File: src/rtl/traffic_seg_monitor.sv
// ============================================================================
// traffic_seg_monitor : decodes controller seg output, checks phase order/dwell
// Rev 1.0
// ============================================================================
`default_nettype none

module traffic_seg_monitor #(
  parameter int MIN_DWELL = 1,
  parameter int MAX_DWELL = 255,
  parameter int DWELL_W   = 8,
  parameter int CNT_W     = 16
) (
  input  logic               clk,
  input  logic               reset,
  input  logic [7:0]         seg,
  output logic [1:0]         light,
  output logic [DWELL_W-1:0] dwell,
  output logic [CNT_W-1:0]   cycle_count,
  output logic               fault,
  output logic               err_pulse,
  output logic [2:0]         err_code
);

  localparam logic [1:0] c_GREEN   = 2'b00;
  localparam logic [1:0] c_YELLOW  = 2'b01;
  localparam logic [1:0] c_RED     = 2'b10;
  localparam logic [1:0] c_NONE    = 2'b11;

  localparam logic [2:0] c_ERR_NONE    = 3'd0;
  localparam logic [2:0] c_ERR_BAD     = 3'd1;
  localparam logic [2:0] c_ERR_ILLEGAL = 3'd2;
  localparam logic [2:0] c_ERR_SHORT   = 3'd3;
  localparam logic [2:0] c_ERR_STUCK   = 3'd4;

  localparam logic [DWELL_W-1:0] c_MIN      = DWELL_W'(MIN_DWELL);
  localparam logic [DWELL_W-1:0] c_MAX      = DWELL_W'(MAX_DWELL);
  localparam logic [DWELL_W-1:0] c_DW_ONE   = DWELL_W'(1);
  localparam logic [CNT_W-1:0]   c_CNT_ONE  = CNT_W'(1);
  localparam bit                 c_STUCK_EN = (MAX_DWELL != 0);

  typedef enum logic [2:0] {
    S_IDLE   = 3'd0,
    S_GREEN  = 3'd1,
    S_YELLOW = 3'd2,
    S_RED    = 3'd3,
    S_FAULT  = 3'd4
  } state_t;

  state_t               r_state;
  logic [1:0]           r_light;
  logic [DWELL_W-1:0]   r_dwell;
  logic [CNT_W-1:0]     r_cycle;
  logic                 r_fault;
  logic                 r_err_pulse;
  logic [2:0]           r_err_code;

  logic [1:0]           w_dec;
  logic                 w_valid;
  logic [1:0]           w_next;
  logic                 w_in_colour;
  logic [2:0]           w_err;

  function automatic state_t colour_state(input logic [1:0] code);
    case (code)
      c_GREEN:  colour_state = S_GREEN;
      c_YELLOW: colour_state = S_YELLOW;
      default:  colour_state = S_RED;
    endcase
  endfunction

  always_comb begin
    case (seg)
      8'b0111_0111: w_dec = c_GREEN;
      8'b0111_0110: w_dec = c_YELLOW;
      8'b0000_1110: w_dec = c_RED;
      default:      w_dec = c_NONE;
    endcase
  end

  assign w_valid     = (w_dec != c_NONE);
  assign w_in_colour = (r_state == S_GREEN) || (r_state == S_YELLOW) || (r_state == S_RED);

  always_comb begin
    case (r_light)
      c_GREEN:  w_next = c_YELLOW;
      c_YELLOW: w_next = c_RED;
      default:  w_next = c_GREEN;
    endcase
  end

  // Only colour states can raise an error; IDLE and FAULT absorb anything.
  always_comb begin
    w_err = c_ERR_NONE;
    if (w_in_colour) begin
      if (!w_valid) begin
        w_err = c_ERR_BAD;
      end else if (w_dec == r_light) begin
        if (c_STUCK_EN && (r_dwell == c_MAX)) w_err = c_ERR_STUCK;
      end else if (w_dec == w_next) begin
        if (r_dwell < c_MIN) w_err = c_ERR_SHORT;
      end else begin
        w_err = c_ERR_ILLEGAL;
      end
    end
  end

  always_ff @(posedge clk or posedge reset) begin
    if (reset) begin
      r_state     <= S_IDLE;
      r_light     <= c_NONE;
      r_dwell     <= '0;
      r_cycle     <= '0;
      r_fault     <= 1'b0;
      r_err_pulse <= 1'b0;
      r_err_code  <= c_ERR_NONE;
    end else begin
      r_err_pulse <= 1'b0;
      if (w_err != c_ERR_NONE) begin
        r_state     <= S_FAULT;
        r_light     <= c_NONE;
        r_dwell     <= '0;
        r_fault     <= 1'b1;
        r_err_pulse <= 1'b1;
        r_err_code  <= w_err;
      end else if (!w_in_colour) begin
        if (w_valid) begin
          r_state <= colour_state(w_dec);
          r_light <= w_dec;
          r_dwell <= c_DW_ONE;
          r_fault <= 1'b0;
        end
      end else if (w_dec == r_light) begin
        if (r_dwell != '1) r_dwell <= r_dwell + c_DW_ONE;
      end else begin
        // No error and a different colour: must be the legal successor.
        r_state <= colour_state(w_dec);
        r_light <= w_dec;
        r_dwell <= c_DW_ONE;
        if (r_light == c_RED) r_cycle <= r_cycle + c_CNT_ONE;
      end
    end
  end

  assign light       = r_light;
  assign dwell       = r_dwell;
  assign cycle_count = r_cycle;
  assign fault       = r_fault;
  assign err_pulse   = r_err_pulse;
  assign err_code    = r_err_code;

endmodule

`default_nettype wire

File: config.mk
export PLATFORM = asap7
export DESIGN_NAME = traffic_seg_monitor
export DESIGN_NICKNAME = d
export VERILOG_FILES = /design/src/rtl/traffic_seg_monitor.sv
export SDC_FILE = /design/constraint.sdc
export NUM_CORES = 1
export LEC_CHECK = 0
export BUFFER_PORTS_ARGS = -buffer_cell BUFx2_ASAP7_75t_R
export CORE_AREA = 2.5 2.5 12.2 12.4
export CORNER = BC
export CTS_BUF_LIST = BUFx4_ASAP7_75t_R BUFx8_ASAP7_75t_R BUFx16f_ASAP7_75t_R
export CTS_CLUSTER_DIAMETER = 20
export DETAILED_ROUTE_END_ITERATION = 10
export DIE_AREA = 0 0 14.7 14.9
export GPL_TIMING_DRIVEN = 0
export PLACE_DENSITY = 0.62
export RECOVER_POWER = 50
export SYNTH_ARGS = -nofsm -noshare
export SYNTH_HDL_FRONTEND = slang
export SYNTH_SLANG_ARGS = --single-unit
File: constraint.sdc
# times in ps, capacitances in fF
create_clock -name clk -period 295 [get_ports clk]
set_clock_uncertainty 5 [all_clocks]
set_input_delay 44.25 -clock clk [delete_from_list [all_inputs] [get_ports clk]]
set_output_delay 44.25 -clock clk [all_outputs]
set_load 2 [all_outputs]
File: asap7_excerpts/config.mk
# Excerpt of asap7/config.mk
# The design's config.mk overrides what is set with ?=.
export DONT_USE_CELLS          = *x1p*_ASAP7* *xp*_ASAP7*
export DONT_USE_CELLS          += SDF* ICG*
export MIN_ROUTING_LAYER       ?= M2
export MIN_CLK_ROUTING_LAYER   ?= M4
export MAX_ROUTING_LAYER       ?= M7
File: asap7_excerpts/tech.lef
# Excerpt of asap7/lef/asap7_tech_1x_201209.lef
LAYER M1
  TYPE ROUTING ;
  DIRECTION VERTICAL ;
  PITCH 0.036 ;
  WIDTH 0.018 ;
END M1
LAYER M2
  TYPE ROUTING ;
  DIRECTION HORIZONTAL ;
  WIDTH 0.018 ;
  PITCH 0.045 0.036 ;
END M2
LAYER M3
  TYPE ROUTING ;
  DIRECTION VERTICAL ;
  PITCH 0.036 ;
  WIDTH 0.018 ;
END M3
LAYER M4
  TYPE ROUTING ;
  DIRECTION HORIZONTAL ;
  PITCH 0.048 ;
  WIDTH 0.024 ;
END M4
LAYER M5
  TYPE ROUTING ;
  DIRECTION VERTICAL ;
  PITCH 0.048 ;
  WIDTH 0.024 ;
END M5
LAYER M6
  TYPE ROUTING ;
  DIRECTION HORIZONTAL ;
  PITCH 0.064 ;
  WIDTH 0.032 ;
END M6
LAYER M7
  TYPE ROUTING ;
  DIRECTION VERTICAL ;
  PITCH 0.064 ;
  WIDTH 0.032 ;
  TYPE ROUTING ;
  DIRECTION VERTICAL ;
END M7
# Excerpt of asap7/lef/asap7sc7p5t_28_R_1x_220121a.lef
SITE asap7sc7p5t
  CLASS CORE ;
  SIZE 0.054 BY 0.270 ;
END asap7sc7p5t
File: asap7_excerpts/setRC.tcl
# Excerpt of asap7/setRC.tcl
# kohm/um and fF/um, for estimates until the routed wires are extracted.
set_layer_rc -layer M2 -resistance 4.62311E-02 -capacitance 1.84542E-01
set_layer_rc -layer M3 -resistance 3.63251E-02 -capacitance 1.53955E-01
set_layer_rc -layer M4 -resistance 2.03083E-02 -capacitance 1.89434E-01
set_layer_rc -layer M5 -resistance 1.93005E-02 -capacitance 1.71593E-01
set_layer_rc -layer M6 -resistance 1.18619E-02 -capacitance 1.76146E-01
set_layer_rc -layer M7 -resistance 1.25311E-02 -capacitance 1.47030E-01
set_wire_rc -signal -resistance 3.23151E-02 -capacitance 1.73323E-01
set_wire_rc -clock -resistance 5.13971E-02 -capacitance 1.44549E-01
File: asap7_excerpts/cells.lib
/* Parts of the Liberty data used for synthesis and timing (excerpt, values as in the source).
   Cells: for some kinds of gate, the type with the most total area after synthesis of run 1. Some
   cells of the worst setup path after layout of run 1 are included. Delay tables are given for some
   arcs of that path. Of an arc's conditions, only those that set its delay on the path are kept.
   Further tables are examples, with their first few index points only. Units and nominal
   conditions, the same in each file, are given once. Everything else is left out. */
/* asap7/lib/NLDM/asap7sc7p5t_AO_RVT_FF_nldm_211120.lib.gz */
library (asap7sc7p5t_AO_RVT_FF_nldm_211120) {
  delay_model : table_lookup;
  capacitive_load_unit (1,ff);
  leakage_power_unit : "1pW";
  time_unit : "1ps";
  voltage_unit : "1V";
  nom_temperature : 0;
  nom_voltage : 0.77;
  operating_conditions (PVT_0P77V_0C) {
    process : 1;
    temperature : 0;
    voltage : 0.77;
  }
  lu_table_template (delay_template_7x7_x1) {
    variable_1 : input_net_transition;
    variable_2 : total_output_net_capacitance;
  }
  cell (AOI211x1_ASAP7_75t_R) {
    area : 0.17496;
    pin (Y) {
      direction : output;
      function : "(!A1 * !B * !C) + (!A2 * !B * !C)";
      timing () {
        related_pin : "C";
        timing_sense : negative_unate;
        timing_type : combinational;
        when : "(!A1 * A2 * !B)";
        cell_rise (delay_template_7x7_x1) {
          index_1 ("5, 10, 20, 40, 80, 160, 320");
          index_2 ("0.72, 1.44, 2.88, 5.76, 11.52, 23.04, 46.08");
          values ( \
            "8.62876, 11.4695, 17.0138, 27.9258, 49.6678, 93.0917, 179.907", \
            "9.93695, 12.7942, 18.3598, 29.3184, 51.086, 94.5033, 181.261", \
            "12.3936, 15.6823, 21.2399, 32.1531, 53.9814, 97.3036, 184.109", \
            "15.6179, 19.7792, 26.7453, 38.2158, 59.9911, 103.195, 189.749", \
            "19.9691, 25.2991, 34.158, 48.8646, 72.2692, 115.309, 202.041", \
            "26.06, 32.825, 44.1314, 62.9983, 92.4492, 140.221, 226.605", \
            "34.7871, 43.4214, 57.6496, 81.7242, 120.511, 179.88, 275.721" \
          );
        }
      }
    }
    pin (A1) {
      direction : input;
      capacitance : 0.91577;
    }
    pin (A2) {
      direction : input;
      capacitance : 0.997;
    }
    pin (B) {
      direction : input;
      capacitance : 0.975073;
    }
    pin (C) {
      direction : input;
      capacitance : 1.05968;
    }
  }
}
/* asap7/lib/NLDM/asap7sc7p5t_INVBUF_RVT_FF_nldm_220122.lib.gz */
library (asap7sc7p5t_INVBUF_RVT_FF_nldm_211120) {
  cell (INVx1_ASAP7_75t_R) {
    area : 0.04374;
    leakage_power () {
      value : 32.6162;
    }
    pin (Y) {
      direction : output;
      function : "!A";
    }
    pin (A) {
      direction : input;
      capacitance : 0.683716;
    }
  }
}
/* asap7/lib/NLDM/asap7sc7p5t_OA_RVT_FF_nldm_211120.lib.gz */
library (asap7sc7p5t_OA_RVT_FF_nldm_211120) {
  lu_table_template (delay_template_7x7_x1) {
    variable_1 : input_net_transition;
    variable_2 : total_output_net_capacitance;
  }
  cell (OA211x2_ASAP7_75t_R) {
    area : 0.11664;
    leakage_power () {
      value : 109.87;
    }
    pin (Y) {
      direction : output;
      function : "(A1 * B * C) + (A2 * B * C)";
    }
    pin (A1) {
      direction : input;
      capacitance : 0.541166;
    }
    pin (A2) {
      direction : input;
      capacitance : 0.570419;
    }
    pin (B) {
      direction : input;
      capacitance : 0.437017;
    }
    pin (C) {
      direction : input;
      capacitance : 0.447261;
    }
  }
  cell (OA21x2_ASAP7_75t_R) {
    area : 0.10206;
    pin (Y) {
      direction : output;
      function : "(A1 * B) + (A2 * B)";
      timing () {
        related_pin : "A2";
        timing_sense : positive_unate;
        timing_type : combinational;
        cell_rise (delay_template_7x7_x1) {
          index_1 ("5, 10, 20, 40, 80, 160, 320");
          index_2 ("1.44, 2.88, 5.76, 11.52, 23.04, 46.08, 92.16");
          values ( \
            "15.2143, 17.7537, 22.1247, 30.0631, 45.4002, 75.8248, 136.576", \
            "16.5926, 19.1316, 23.4977, 31.4478, 46.7988, 77.2226, 137.975", \
            "19.3188, 21.8512, 26.2193, 34.1652, 49.5141, 79.9477, 140.704", \
            "23.0486, 25.6471, 30.0836, 38.1596, 53.4996, 83.9296, 144.691", \
            "27.9889, 30.6304, 35.08, 43.1209, 58.5988, 89.0958, 149.844", \
            "34.1235, 36.9987, 41.5767, 49.6588, 64.9275, 95.4723, 156.282", \
            "41.4966, 44.7201, 49.645, 57.9895, 73.3779, 103.632, 164.604" \
          );
        }
      }
    }
    pin (A1) {
      direction : input;
      capacitance : 0.618357;
    }
    pin (A2) {
      direction : input;
      capacitance : 0.64849;
    }
    pin (B) {
      direction : input;
      capacitance : 0.636321;
    }
  }
}
/* asap7/lib/NLDM/asap7sc7p5t_SIMPLE_RVT_FF_nldm_211120.lib.gz */
library (asap7sc7p5t_SIMPLE_RVT_FF_nldm_250407) {
  lu_table_template (delay_template_7x7) {
    variable_1 : input_net_transition;
    variable_2 : total_output_net_capacitance;
  }
  power_lut_template (power_template_7x7) {
    variable_1 : input_transition_time;
    variable_2 : total_output_net_capacitance;
  }
  cell (OR4x2_ASAP7_75t_R) {
    area : 0.11664;
    pin (Y) {
      direction : output;
      function : "(A) + (B) + (C) + (D)";
      timing () {
        related_pin : "D";
        timing_sense : positive_unate;
        timing_type : combinational;
        cell_fall (delay_template_7x7) {
          index_1 ("5, 10, 20, 40, 80, 160, 320");
          index_2 ("1.44, 2.88, 5.76, 11.52, 23.04, 46.08, 92.16");
          values ( \
            "31.6042, 34.883, 40.1276, 48.715, 63.5289, 91.0191, 144.699", \
            "32.4115, 35.6892, 40.9294, 49.5161, 64.3388, 91.8198, 145.517", \
            "33.878, 37.1541, 42.398, 50.9912, 65.8296, 93.2851, 147.001", \
            "36.5125, 39.7872, 45.0362, 53.6431, 68.4778, 95.9595, 149.639", \
            "40.348, 43.728, 49.1391, 57.9138, 72.9152, 100.441, 154.157", \
            "46.912, 50.4229, 55.989, 64.9699, 80.2001, 108.002, 161.838", \
            "59.0881, 62.8772, 68.7907, 78.2543, 93.878, 121.819, 175.719" \
          );
        }
      }
    }
    pin (A) {
      direction : input;
      capacitance : 0.656953;
    }
    pin (B) {
      direction : input;
      capacitance : 0.61397;
    }
    pin (C) {
      direction : input;
      capacitance : 0.611683;
    }
    pin (D) {
      direction : input;
      capacitance : 0.629715;
    }
  }
  cell (OR5x1_ASAP7_75t_R) {
    area : 0.11664;
    cell_leakage_power : 60.5018;
    leakage_power () {
      value : 60.5018;
    }
    pin (Y) {
      direction : output;
      function : "(A) + (B) + (C) + (D) + (E)";
    }
    pin (A) {
      direction : input;
      capacitance : 0.56734;
    }
    pin (B) {
      direction : input;
      capacitance : 0.522478;
    }
    pin (C) {
      direction : input;
      capacitance : 0.520474;
    }
    pin (D) {
      direction : input;
      capacitance : 0.52088;
    }
    pin (E) {
      direction : input;
      capacitance : 0.561649;
    }
  }
  cell (XNOR2x2_ASAP7_75t_R) {
    area : 0.16038;
    cell_leakage_power : 154.365;
    leakage_power () {
      value : 154.365;
    }
    pin (Y) {
      direction : output;
      function : "(A * B) + (!A * !B)";
      internal_power () {
        related_pin : "B";
        rise_power (power_template_7x7) {
          index_1 ("5, 10");
          index_2 ("1.44, 2.88");
          values ( \
            "1.28126, 1.30148", \
            "1.26902, 1.28803" \
          );
        }
      }
    }
    pin (A) {
      direction : input;
      capacitance : 1.08224;
    }
    pin (B) {
      direction : input;
      capacitance : 1.01434;
    }
  }
}
/* asap7/lib/NLDM/asap7sc7p5t_SEQ_RVT_FF_nldm_220123.lib */
library (asap7sc7p5t_SEQ_RVT_FF_nldm_220123) {
  power_lut_template (passive_power_template_7x1) {
    variable_1 : input_transition_time;
  }
  cell (DFFASRHQNx1_ASAP7_75t_R) {
    area : 0.37908;
    leakage_power () {
      value : 190.671;
    }
    pin (QN) {
      direction : output;
      function : "IQN";
    }
    pin (CLK) {
      direction : input;
      capacitance : 0.503152;
      internal_power () {
        when : "(!D * !RESETN * !SETN * !QN)";
        rise_power (passive_power_template_7x1) {
          index_1 ("5, 10, 20");
          values ( \
            "0.3345, 0.32966, 0.324972" \
          );
        }
      }
    }
    pin (D) {
      direction : input;
      capacitance : 0.623429;
    }
    pin (RESETN) {
      direction : input;
      capacitance : 0.802909;
    }
    pin (SETN) {
      direction : input;
      capacitance : 1.16446;
    }
    ff (IQN,IQNN) {
      clear : "!SETN";
      clocked_on : "CLK";
      next_state : "!D";
      preset : "!RESETN";
    }
  }
}
**Use of the excerpt's cells after synthesis of run 1**

Instances and area:

| cell type | number | area (µm²) |
|---|---|---|
| DFFASRHQNx1 | 34 | 12.889 |
| XNOR2x2 | 13 | 2.085 |
| INVx1 | 41 | 1.793 |
| OA211x2 | 15 | 1.750 |
| OR5x1 | 10 | 1.166 |
| AOI211x1 | 2 | 0.350 |
| OR4x2 | 2 | 0.233 |
| OA21x2 | 2 | 0.204 |
| other types (27) | 111 | 11.460 |
| all cells | 230 | 31.930 |

**Slew, load and delay along the final worst setup path of run 1**

Extracted parasitics: loads include the wires, and delays are computed at the effective capacitance, not at the whole load.

- Path type: register to register
- Launch clock arrival: 40.7 ps

Arc by arc:

| cell type | timing arc | edges | wire delay to the input (ps) | input transition (ps) | load capacitance (fF) | cell delay (ps) |
|---|---|---|---|---|---|---|
| DFFASRHQNx1 | CLK->QN | rise->fall | 0.0 | 15.8 | 4.55 | 55.2 |
| OR5x1 | B->Y | fall->fall | 0.4 | 37.0 | 2.96 | 42.6 |
| OR3x2 | C->Y | fall->fall | 0.3 | 23.9 | 3.69 | 31.6 |
| OR4x2 | D->Y | fall->fall | 0.6 | 17.1 | 5.61 | 41.3 |
| OR4x2 | D->Y | fall->fall | 1.1 | 24.3 | 1.10 | 33.6 |
| AOI211x1 | C->Y | fall->rise | 0.1 | 11.0 | 2.09 | 15.5 |
| OA21x2 | A2->Y | rise->rise | 0.2 | 25.9 | 0.82 | 19.3 |

- Arrival: 282.6 ps
- Data required time: 318.7 ps
- Slack: 36.1 ps

==> results of run 1 <==
## final timing paths
check,slack (ps),depth (start not counted),to
setup / recovery,36,6,cycle_count[13]$_DFFE_PP0P_
hold / removal,30,3,r_state[0]$_DFFE_PP0P_
setup reg to reg,36,6,cycle_count[13]$_DFFE_PP0P_
hold reg to reg,34,1,err_code[1]$_DFFE_PP0P_
max in group asynchronous,163,2,light[0]$_DFFE_PP1P_
min in group asynchronous,49,2,dwell[2]$_DFFE_PP0P_
## routing by layer
layer  global-route usage  share of wire  up-vias
M1                      -              -      900
M2                 0.0862           0.40     1263
M3                 0.0657           0.46      134
M4                 0.0175           0.12       20
M5                 0.0105          0.024        0
M6                      0              0        0
M7                      0              0        -
## worst register-to-register path, stage delays in order (launching register included)
cell         delay [ps]
DFFASRHQNx1          55
OR5x1                43
OR3x2                32
OR4x2                42
OR4x2                35
AOI211x1             16
OA21x2               19
## cell usage in the layout (no fill, tap or decap), types with 3 or more instances in the layout
cell / Yosys / routed
AND3x1: 8 / 8
AND4x1: 5 / 5
AND5x1: 4 / 4
AO211x2: 3 / 3
AO21x1: 11 / 11
AOI21x1: 3 / 3
BUFx2: 7 / 44
BUFx3: 6 / 6
BUFx4: 0 / 5
DFFASRHQNx1: 34 / 34
INVx1: 41 / 41
INVx2: 3 / 4
NAND2x1: 9 / 9
NOR2x1: 11 / 11
OA211x2: 15 / 15
OAI21x1: 4 / 4
OR3x1: 9 / 9
OR3x4: 3 / 3
OR4x1: 5 / 5
OR5x1: 10 / 10
TIEHIx1: 1 / 34
XNOR2x1: 4 / 4
XNOR2x2: 13 / 13
## per-stage QoR
step	util	instance area, um^2
floorplan	-	33.4
global placement	0.420	38.1
detailed placement	0.420	38.1
CTS	0.429	38.9
global route	0.429	38.9
finish	0.429	38.9
## kinds of logic (layout without fill, tap and decap cells)
kind of cell,after synthesis,after routing,share of synthesized area
AO/OA/AOI/OAI,43,43,0.164
XOR/XNOR,17,17,0.0872
buffers and inverters,59,104,0.103
flip-flops,34,34,0.404
other,1,34,0.00137
AND/OR/NAND/NOR,76,76,0.241
## registers in the layout (all words and copies together) (netlist names)
name         count
err_pulse        1
dwell            8
fault            1
cycle_count     16
err_code         3
light            2
r_state          3
## cell type report
type | instances | area [um^2] | share of cell area
Timing Repair Buffer | 37 | 2.70 | 0.0693
Inverter | 44 | 1.97 | 0.0505
Sequential cell | 34 | 12.9 | 0.331
Clock inverter | 2 | 0.146 | 0.00374
Tap cell | 70 | 2.04 | 0.0524
Tie cell | 34 | 1.49 | 0.0382
Multi-Input combinational cell | 136 | 15.7 | 0.403
Buffer | 15 | 1.33 | 0.0341
Clock buffer | 6 | 0.685 | 0.0176
## power breakdown
group / internal (mW) / switching [mW]
logic: 0.0559 / 0.0702
registers: 0.161 / 0.0166
clock network: 0.0589 / 0.0622
==> qor.txt, run 1 <==
Post-route insts no fill - 378
Hpwl dp - 520 um
CP max stage cell - DFFASRHQNx1
Yosys warns - 1
Cts hold-fix bufs - 0
Yosys reg bits - 34
Share of cells above drive strength 1 - 0.357
Worst Path Max Fanout - 6
Final WL - 663 um
Total CTS buffers - 5
Final Max Tran Viols - 0
Die footprint - 219 um^2
Clock Path Buffers - 2
CTS resizes - 0
Row Count - 35
Share of the synthesized area in the top cell type - 0.404
Root buffer cell - BUFx4
Boundary pin count - 41
CP arrival - 283 ps
Routed vias - 2,317
Worst setup path startpoint - cycle_count[1]$_DFFE_PP0P_
Kind of critical path - reg2reg
Setup-failing EPs final - 0
Die Wd - 14.7 um
Initial core utilization - 0.352
Worst Setup End Kind - register
Required @ worst endpoint - 319 ps
First-pass detailed-route iteration total - 2
Worst slew pin tran - 221 ps
RR Startpoint - cycle_count[1]$_DFFE_PP0P_
M4 Wirelength - 77 um
Largest net degree at the start of global routing - 35
HP Start - seg[0]
Part of the Yosys area used for sequential elements - 0.404
Fmax - 3.86 GHz
Library cells used by synthesis - 35
# clock sinks - 34
Fin nets - 317
Power Total - 425 uW
Vias in the first global route - 2,037
Setup TNS - 0 ps
Vias per Instance - 6.13
Synth async-reset ratio - 1.00
Top_reg_cell synth - DFFASRHQNx1
DR iter-0 viols - 60
Rel. slew slack - 0.311
Leak - 22.3 nW
Status - complete, no violations
M2 WL - 266 um
Die height - 14.9 um
Avg Inst Size Synth - 0.139 um^2
DR WL/cell - 1.75 um
Wire length on M3 - 303 um
Buf/Inv on CP - 0
Most numerous cell in the Yosys netlist - INVx1
Core area - 90.8 um^2
Worst-Skew Late Latency - 42 ps
Post-CTS Setup Bufs - 0
All-Layer GR Usage - 0.0367
Unrepaired setup endpoints after global routing - false
Crit path launch type - register
First-pass GRT wire length - 1.06 mm
Most used cell, CP - OR4x2
Final WS setup - 36.1 ps
Grt ovf - 0
Max-cap violations - 0
CTS tree - done
Worst-path clk slew - 17 ps
Hold_ws - 30.4 ps
Placer Congestion - 0.524
Final hold vios - 0
Critical path's largest stage delay - 55 ps
Synth area leaders - DFFASRHQNx1 40%, XNOR2x2 6.5%, INVx1 5.6%
Area Growth Syn to Fin - 22.0%
Leading area contributor after synthesis - DFFASRHQNx1
Fill count - 522
Fin crit share - 0.878
Delay-heaviest family, CP - simple AND/OR/NAND/NOR gates
Synth Instances - 230
Routed Antenna Nets - 0
Hold WC Path Type - in2reg
Power Dens Cells - 10,900 nW/um^2
Crit-path cells - OR5x1 -> OR3x2 -> OR4x2 -> OR4x2 -> AOI211x1 -> OA21x2
Residual DRC - 0
Placed cell count - 370
Mapped cell area - 31.9 um^2
VDD IR max - 3.31 mV
PortBufs - 37
H-tree depth - 2
Diodes inserted - 0
Min Tclk post-route - 259 ps
Synth cell count leaders - 41 x INVx1, 34 x DFFASRHQNx1, 15 x OA211x2, 13 x XNOR2x2
Place WS - 35.8 ps
Note: power is estimated with default switching activity, not from simulation.
==> run 2, diff against run 1 <==
GPL_TIMING_DRIVEN = not set   (was 0)
==> run 2 against run 1 <==
Cell area down 2.3%; global-route usage about the same; count of clock-buffer cells in the layout is 1 higher; setup slack better by 1.3 ps; flip-flop and latch count unchanged; utilization is 0.98 points lower; final cell count fell by 2.4%; critical endpoint is now r_state[0]$_DFFE_PP0P_; sequential share of layout area up 0.77 points; combinational power decreased by 6%; die area unchanged; largest power group unchanged; via count fell by 1.3%; critical path depth unchanged.
==> qor.txt, run 2 (synthesized netlist as in run 1, its figures left out) <==
Status - complete, no violations
CP max stage cell - DFFASRHQNx1
Fill count - 474
Final WL - 655 um
Die footprint - 219 um^2
Buf/Inv on CP - 0
DR WL/cell - 1.78 um
Routed vias - 2,286
Fin nets - 309
Crit path launch type - register
Critical path's largest stage delay - 62 ps
R2R depth - 6
Final Max Tran Viols - 0
Boundary pin count - 41
Most used cell, CP - AND3x1
Required @ worst endpoint - 318 ps
Unrepaired setup endpoints after global routing - false
Vias per Instance - 6.20
Cts hold-fix bufs - 0
M2 WL - 267 um
Rel. slew slack - 0.584
Post-route insts no fill - 369
Global Route M3 Usage - 0.0676
Die height - 14.9 um
M4 global-route usage - 0.0177
VDD IR max - 2.99 mV
Delay-heaviest family, CP - simple AND/OR/NAND/NOR gates
Storage element area - 12.9 um^2
Multi-input logic area - 15.7 um^2
Placed cell count - 362
Power Total - 409 uW
Max-cap violations - 0
Max reg flops - 16
DR iter-0 viols - 24
Most frequent cells in the layout - 41 x INVx1, 41 x BUFx2, 34 x DFFASRHQNx1, 34 x TIEHIx1, 15 x OA211x2
Vias in the first global route - 2,028
Setup-failing EPs final - 0
Busiest grt layer - M2
Hpwl dp - 522 um
Fmax - 3.88 GHz
Core area - 90.8 um^2
M4 Wirelength - 68 um
CTS tree - done
Wire length on M3 - 302 um
Design Area, Final - 38.1 um^2
R2R Path End - r_state[0]$_DFFE_PP0P_
CTS resizes - 0
PortBufs - 40
Clock Path Buffers - 2
Power Dens Cells - 10,800 nW/um^2
Share of cells above drive strength 1 - 0.338
Leak - 21.1 nW
Root buffer cell - BUFx4
Largest net degree at the start of global routing - 22
Die Wd - 14.7 um
Worst Setup End Kind - register
Crit-path cells - AND3x1 -> AND5x1 -> AO211x2 -> AO32x1 -> OR3x1 -> AND3x1
All-Layer GR Usage - 0.0365
RR Startpoint - light[1]$_DFFE_PP1P_
Min Tclk post-route - 258 ps
Placer Congestion - 0.532
Kind of critical path - reg2reg
Setup TNS - 0 ps
Reg2reg setup slack - 37 ps
Post-layout util - 0.419
Diodes inserted - 0
CP arrival - 281 ps
Initial core utilization - 0.352
First-pass GRT wire length - 1.04 mm
Hold WC Path Type - in2async
Worst-path clk slew - 15 ps
Row Count - 35
Worst slew pin tran - 133 ps
Routed Antenna Nets - 0
Residual DRC - 0
Worst Path Max Fanout - 16
Total CTS buffers - 5
Post-CTS Setup Bufs - 0
Worst-Skew Late Latency - 40 ps
Grt ovf - 0
M2 GRT Util - 0.0820
Area of placed instances - 37.4 um^2
H-tree depth - 2
# clock sinks - 34
Area Growth Syn to Fin - 19.2%
Final hold vios - 0
Fin crit share - 0.873
First-pass detailed-route iteration total - 2
==> run 2: worst max-delay path by stage <==
| stage | cells past startpoint | end | from |
|---|---|---|---|
| after floorplan | 8 | dwell[4]$_DFFE_PP0P_ | seg[5] |
| final | 6 | r_state[0]$_DFFE_PP0P_ | light[1]$_DFFE_PP1P_ |
| after global routing | 6 | r_state[1]$_DFFE_PP0P_ | light[1]$_DFFE_PP1P_ |
| after detailed placement | 8 | r_state[2]$_DFFE_PP0P_ | seg[3] |
| after global placement | 8 | r_state[2]$_DFFE_PP0P_ | seg[3] |
| after CTS | 6 | r_state[0]$_DFFE_PP0P_ | light[1]$_DFFE_PP1P_ |
==> run 2: routing by layer <==
metal / part of all wire / vias up
M1: - / 885
M2: 0.41 / 1252
M3: 0.46 / 126
M4: 0.10 / 23
M5: 0.024 / 0
M6: 0 / 0
M7: 0 / -
==> run 2: per-stage QoR <==
stage               hold WS (ps)  setup WS (ps)
detailed placement          34.9           34.2
CTS                         30.6           38.5
global placement            36.0           37.7
global route                33.4           31.5
finish                      29.2           37.4
floorplan                   32.0           49.5
==> run 2: final cells by class <==
class                      instances  share of cell area
sequential                        34               0.339
tap                               70              0.0536
multi-input combinational        136               0.413
inverter                          44              0.0517
tie                               34              0.0391
clock buffer                       7              0.0188
timing repair buffer              44              0.0854
==> run 2: where the power goes <==
group          switching, mW  internal [mW]  total [mW]  leakage [nW]
sequential            0.0188          0.161       0.180          3.95
clock                 0.0538         0.0565       0.110         0.533
combinational         0.0677         0.0514       0.119          16.6
==> run 3, diff against run 2 <==
CELL_PAD_IN_SITES_DETAIL_PLACEMENT = 0   (was not set)
CELL_PAD_IN_SITES_GLOBAL_PLACEMENT = 1   (was not set)
CORE_AREA = 2.5 2.5 11.6 11.8   (was 2.5 2.5 12.2 12.4)
DIE_AREA = 0 0 14.1 14.3   (was 0 0 14.7 14.9)
PLACE_DENSITY = 0.79   (was 0.62)
RECOVER_POWER = not set   (was 50)
==> run 3 against run 2 <==
Non-clock buffer count unchanged; final cell count down 0.81%; critical path type unchanged; flip-flop and latch count unchanged; register-to-register slack worse by 7 ps; via count down 2.0%; hold slack better by 5.1 ps; count of clock-buffer cells in the layout down 1; routed wire length down 0.61%; setup slack worse by 6.9 ps; fmax down 2.6%; clock power up 9%; largest power group unchanged.
==> qor.txt, run 3 (synthesized netlist as in run 1, its figures left out) <==
Status - complete, no violations
Routed vias - 2,240
Final WS setup - 30.5 ps
H-tree depth - 2
Row Count - 33
Hold_ws - 34.2 ps
CTS tree - done
Grt ovf - 0
Power Dens Cells - 11,100 nW/um^2
Core area - 80.4 um^2
CP arrival - 287 ps
Post-CTS Setup Bufs - 0
Unrepaired setup endpoints after global routing - false
Die height - 14.3 um
M2 WL - 248 um
Routed Antenna Nets - 0
M4 Wirelength - 73 um
Place WS - 32.2 ps
First-pass detailed-route iteration total - 2
CP max stage cell - DFFASRHQNx1
# clock sinks - 34
Vias in the first global route - 2,046
Vias per Instance - 6.12
Fin nets - 309
Post-layout util - 0.474
Worst slew pin tran - 164 ps
PortBufs - 40
Fin crit share - 0.897
Worst-Skew Late Latency - 41 ps
Kind of critical path - reg2reg
Buf/Inv on CP - 0
Wire length on M3 - 311 um
Delay-heaviest family, CP - simple AND/OR/NAND/NOR gates
Leak - 21.2 nW
Final WL - 651 um
Diodes inserted - 0
Min Tclk post-route - 264 ps
DR iter-0 viols - 47
Root buffer cell - BUFx4
Power Total - 423 uW
All-Layer GR Usage - 0.0395
Setup-failing EPs final - 0
Boundary pin count - 41
Residual DRC - 0
CTS resizes - 0
Area of placed instances - 37.2 um^2
Required @ worst endpoint - 317 ps
Largest net degree at the start of global routing - 27
Worst-path clk slew - 15 ps
Max-cap violations - 0
DR WL/cell - 1.78 um
Most common cell after layout, fill and taps aside - INVx1
Die Wd - 14.1 um
Crit path launch type - register
Initial core utilization - 0.397
Final Max Tran Viols - 0
First-pass GRT wire length - 1.04 mm
Fill count - 452
Max reg flops - 16
Placer Congestion - 0.511
Placed cell count - 358
Design Area, Final - 38.1 um^2
Cts hold-fix bufs - 0
Fmax - 3.78 GHz
Final hold vios - 0
Die footprint - 202 um^2
Critical path's largest stage delay - 61 ps
Total CTS buffers - 5
VDD IR max - 3.21 mV
Share of cells above drive strength 1 - 0.340
Post-route insts no fill - 366
Hold WC Path Type - reg2reg
Setup TNS - 0 ps
Most frequent cells in the layout - 41 x INVx1, 40 x BUFx2, 34 x DFFASRHQNx1, 34 x TIEHIx1, 15 x OA211x2
Crit-path cells - AND3x1 -> AND5x1 -> AO211x2 -> AND2x2 -> OA31x2 -> AND4x1
Hpwl dp - 524 um
Worst Setup End Kind - register
Clock Path Buffers - 2
Rel. slew slack - 0.489
Worst Path Max Fanout - 15
Area Growth Syn to Fin - 19.2%
run 3: cell types whose count changed in the layout (fill, tap and decap cells not counted), sizes merged:
cell  delta
INV      +2
BUF      -1
run 3: layout make-up:
class                      count  area, um^2  area share
inverter                      44        1.97      0.0517
clock buffer                   6       0.685      0.0180
multi-input combinational    136        15.7       0.412
sequential                    34        12.9       0.339
tap                           66        1.92      0.0506
timing repair buffer          44        3.27      0.0858
clock inverter                 2       0.146     0.00383
tie                           34        1.49      0.0391
run 3: worst paths after layout:
kind                                    startpoint  slack [ps]  cells after the start                         end
min in group asynchronous                    reset          38                      2  cycle_count[9]$_DFFE_PP0P_
hold / removal             err_code[1]$_DFFE_PP0P_          34                      1     err_code[1]$_DFFE_PP0P_
hold reg to reg            err_code[1]$_DFFE_PP0P_          34                      1     err_code[1]$_DFFE_PP0P_
max in group asynchronous                    reset         179                      3     err_code[0]$_DFFE_PP0P_
setup reg to reg              light[1]$_DFFE_PP1P_          31                      6        dwell[6]$_DFFE_PP0P_
setup / recovery              light[1]$_DFFE_PP1P_          31                      6        dwell[6]$_DFFE_PP0P_
run 3: per-layer routing:
| metal | GRT usage | part of all wire | vias to the layer above |
|---|---|---|---|
| M5 | 0.0114 | 0.026 | 0 |
| M2 | 0.0852 | 0.38 | 1206 |
| M7 | 0 | 0 | - |
| M4 | 0.0206 | 0.11 | 25 |
| M3 | 0.0757 | 0.48 | 124 |
| M1 | - | - | 885 |
| M6 | 0 | 0 | 0 |
run 3: worst register-to-register path, stage delays in order, from the launching register on:
cell,delay [ps]
DFFASRHQNx1,61
AND3x1,23
AND5x1,34
AO211x2,23
AND2x2,31
OA31x2,44
AND4x1,30
run 3: power breakdown:
part / leakage (nW) / internal [mW] / switching, mW / total (mW)
registers: 3.95 / 0.161 / 0.0144 / 0.175
logic: 16.6 / 0.0545 / 0.0734 / 0.128
clock network: 0.631 / 0.0589 / 0.0608 / 0.120
total: 21.2 / 0.274 / 0.149 / 0.423
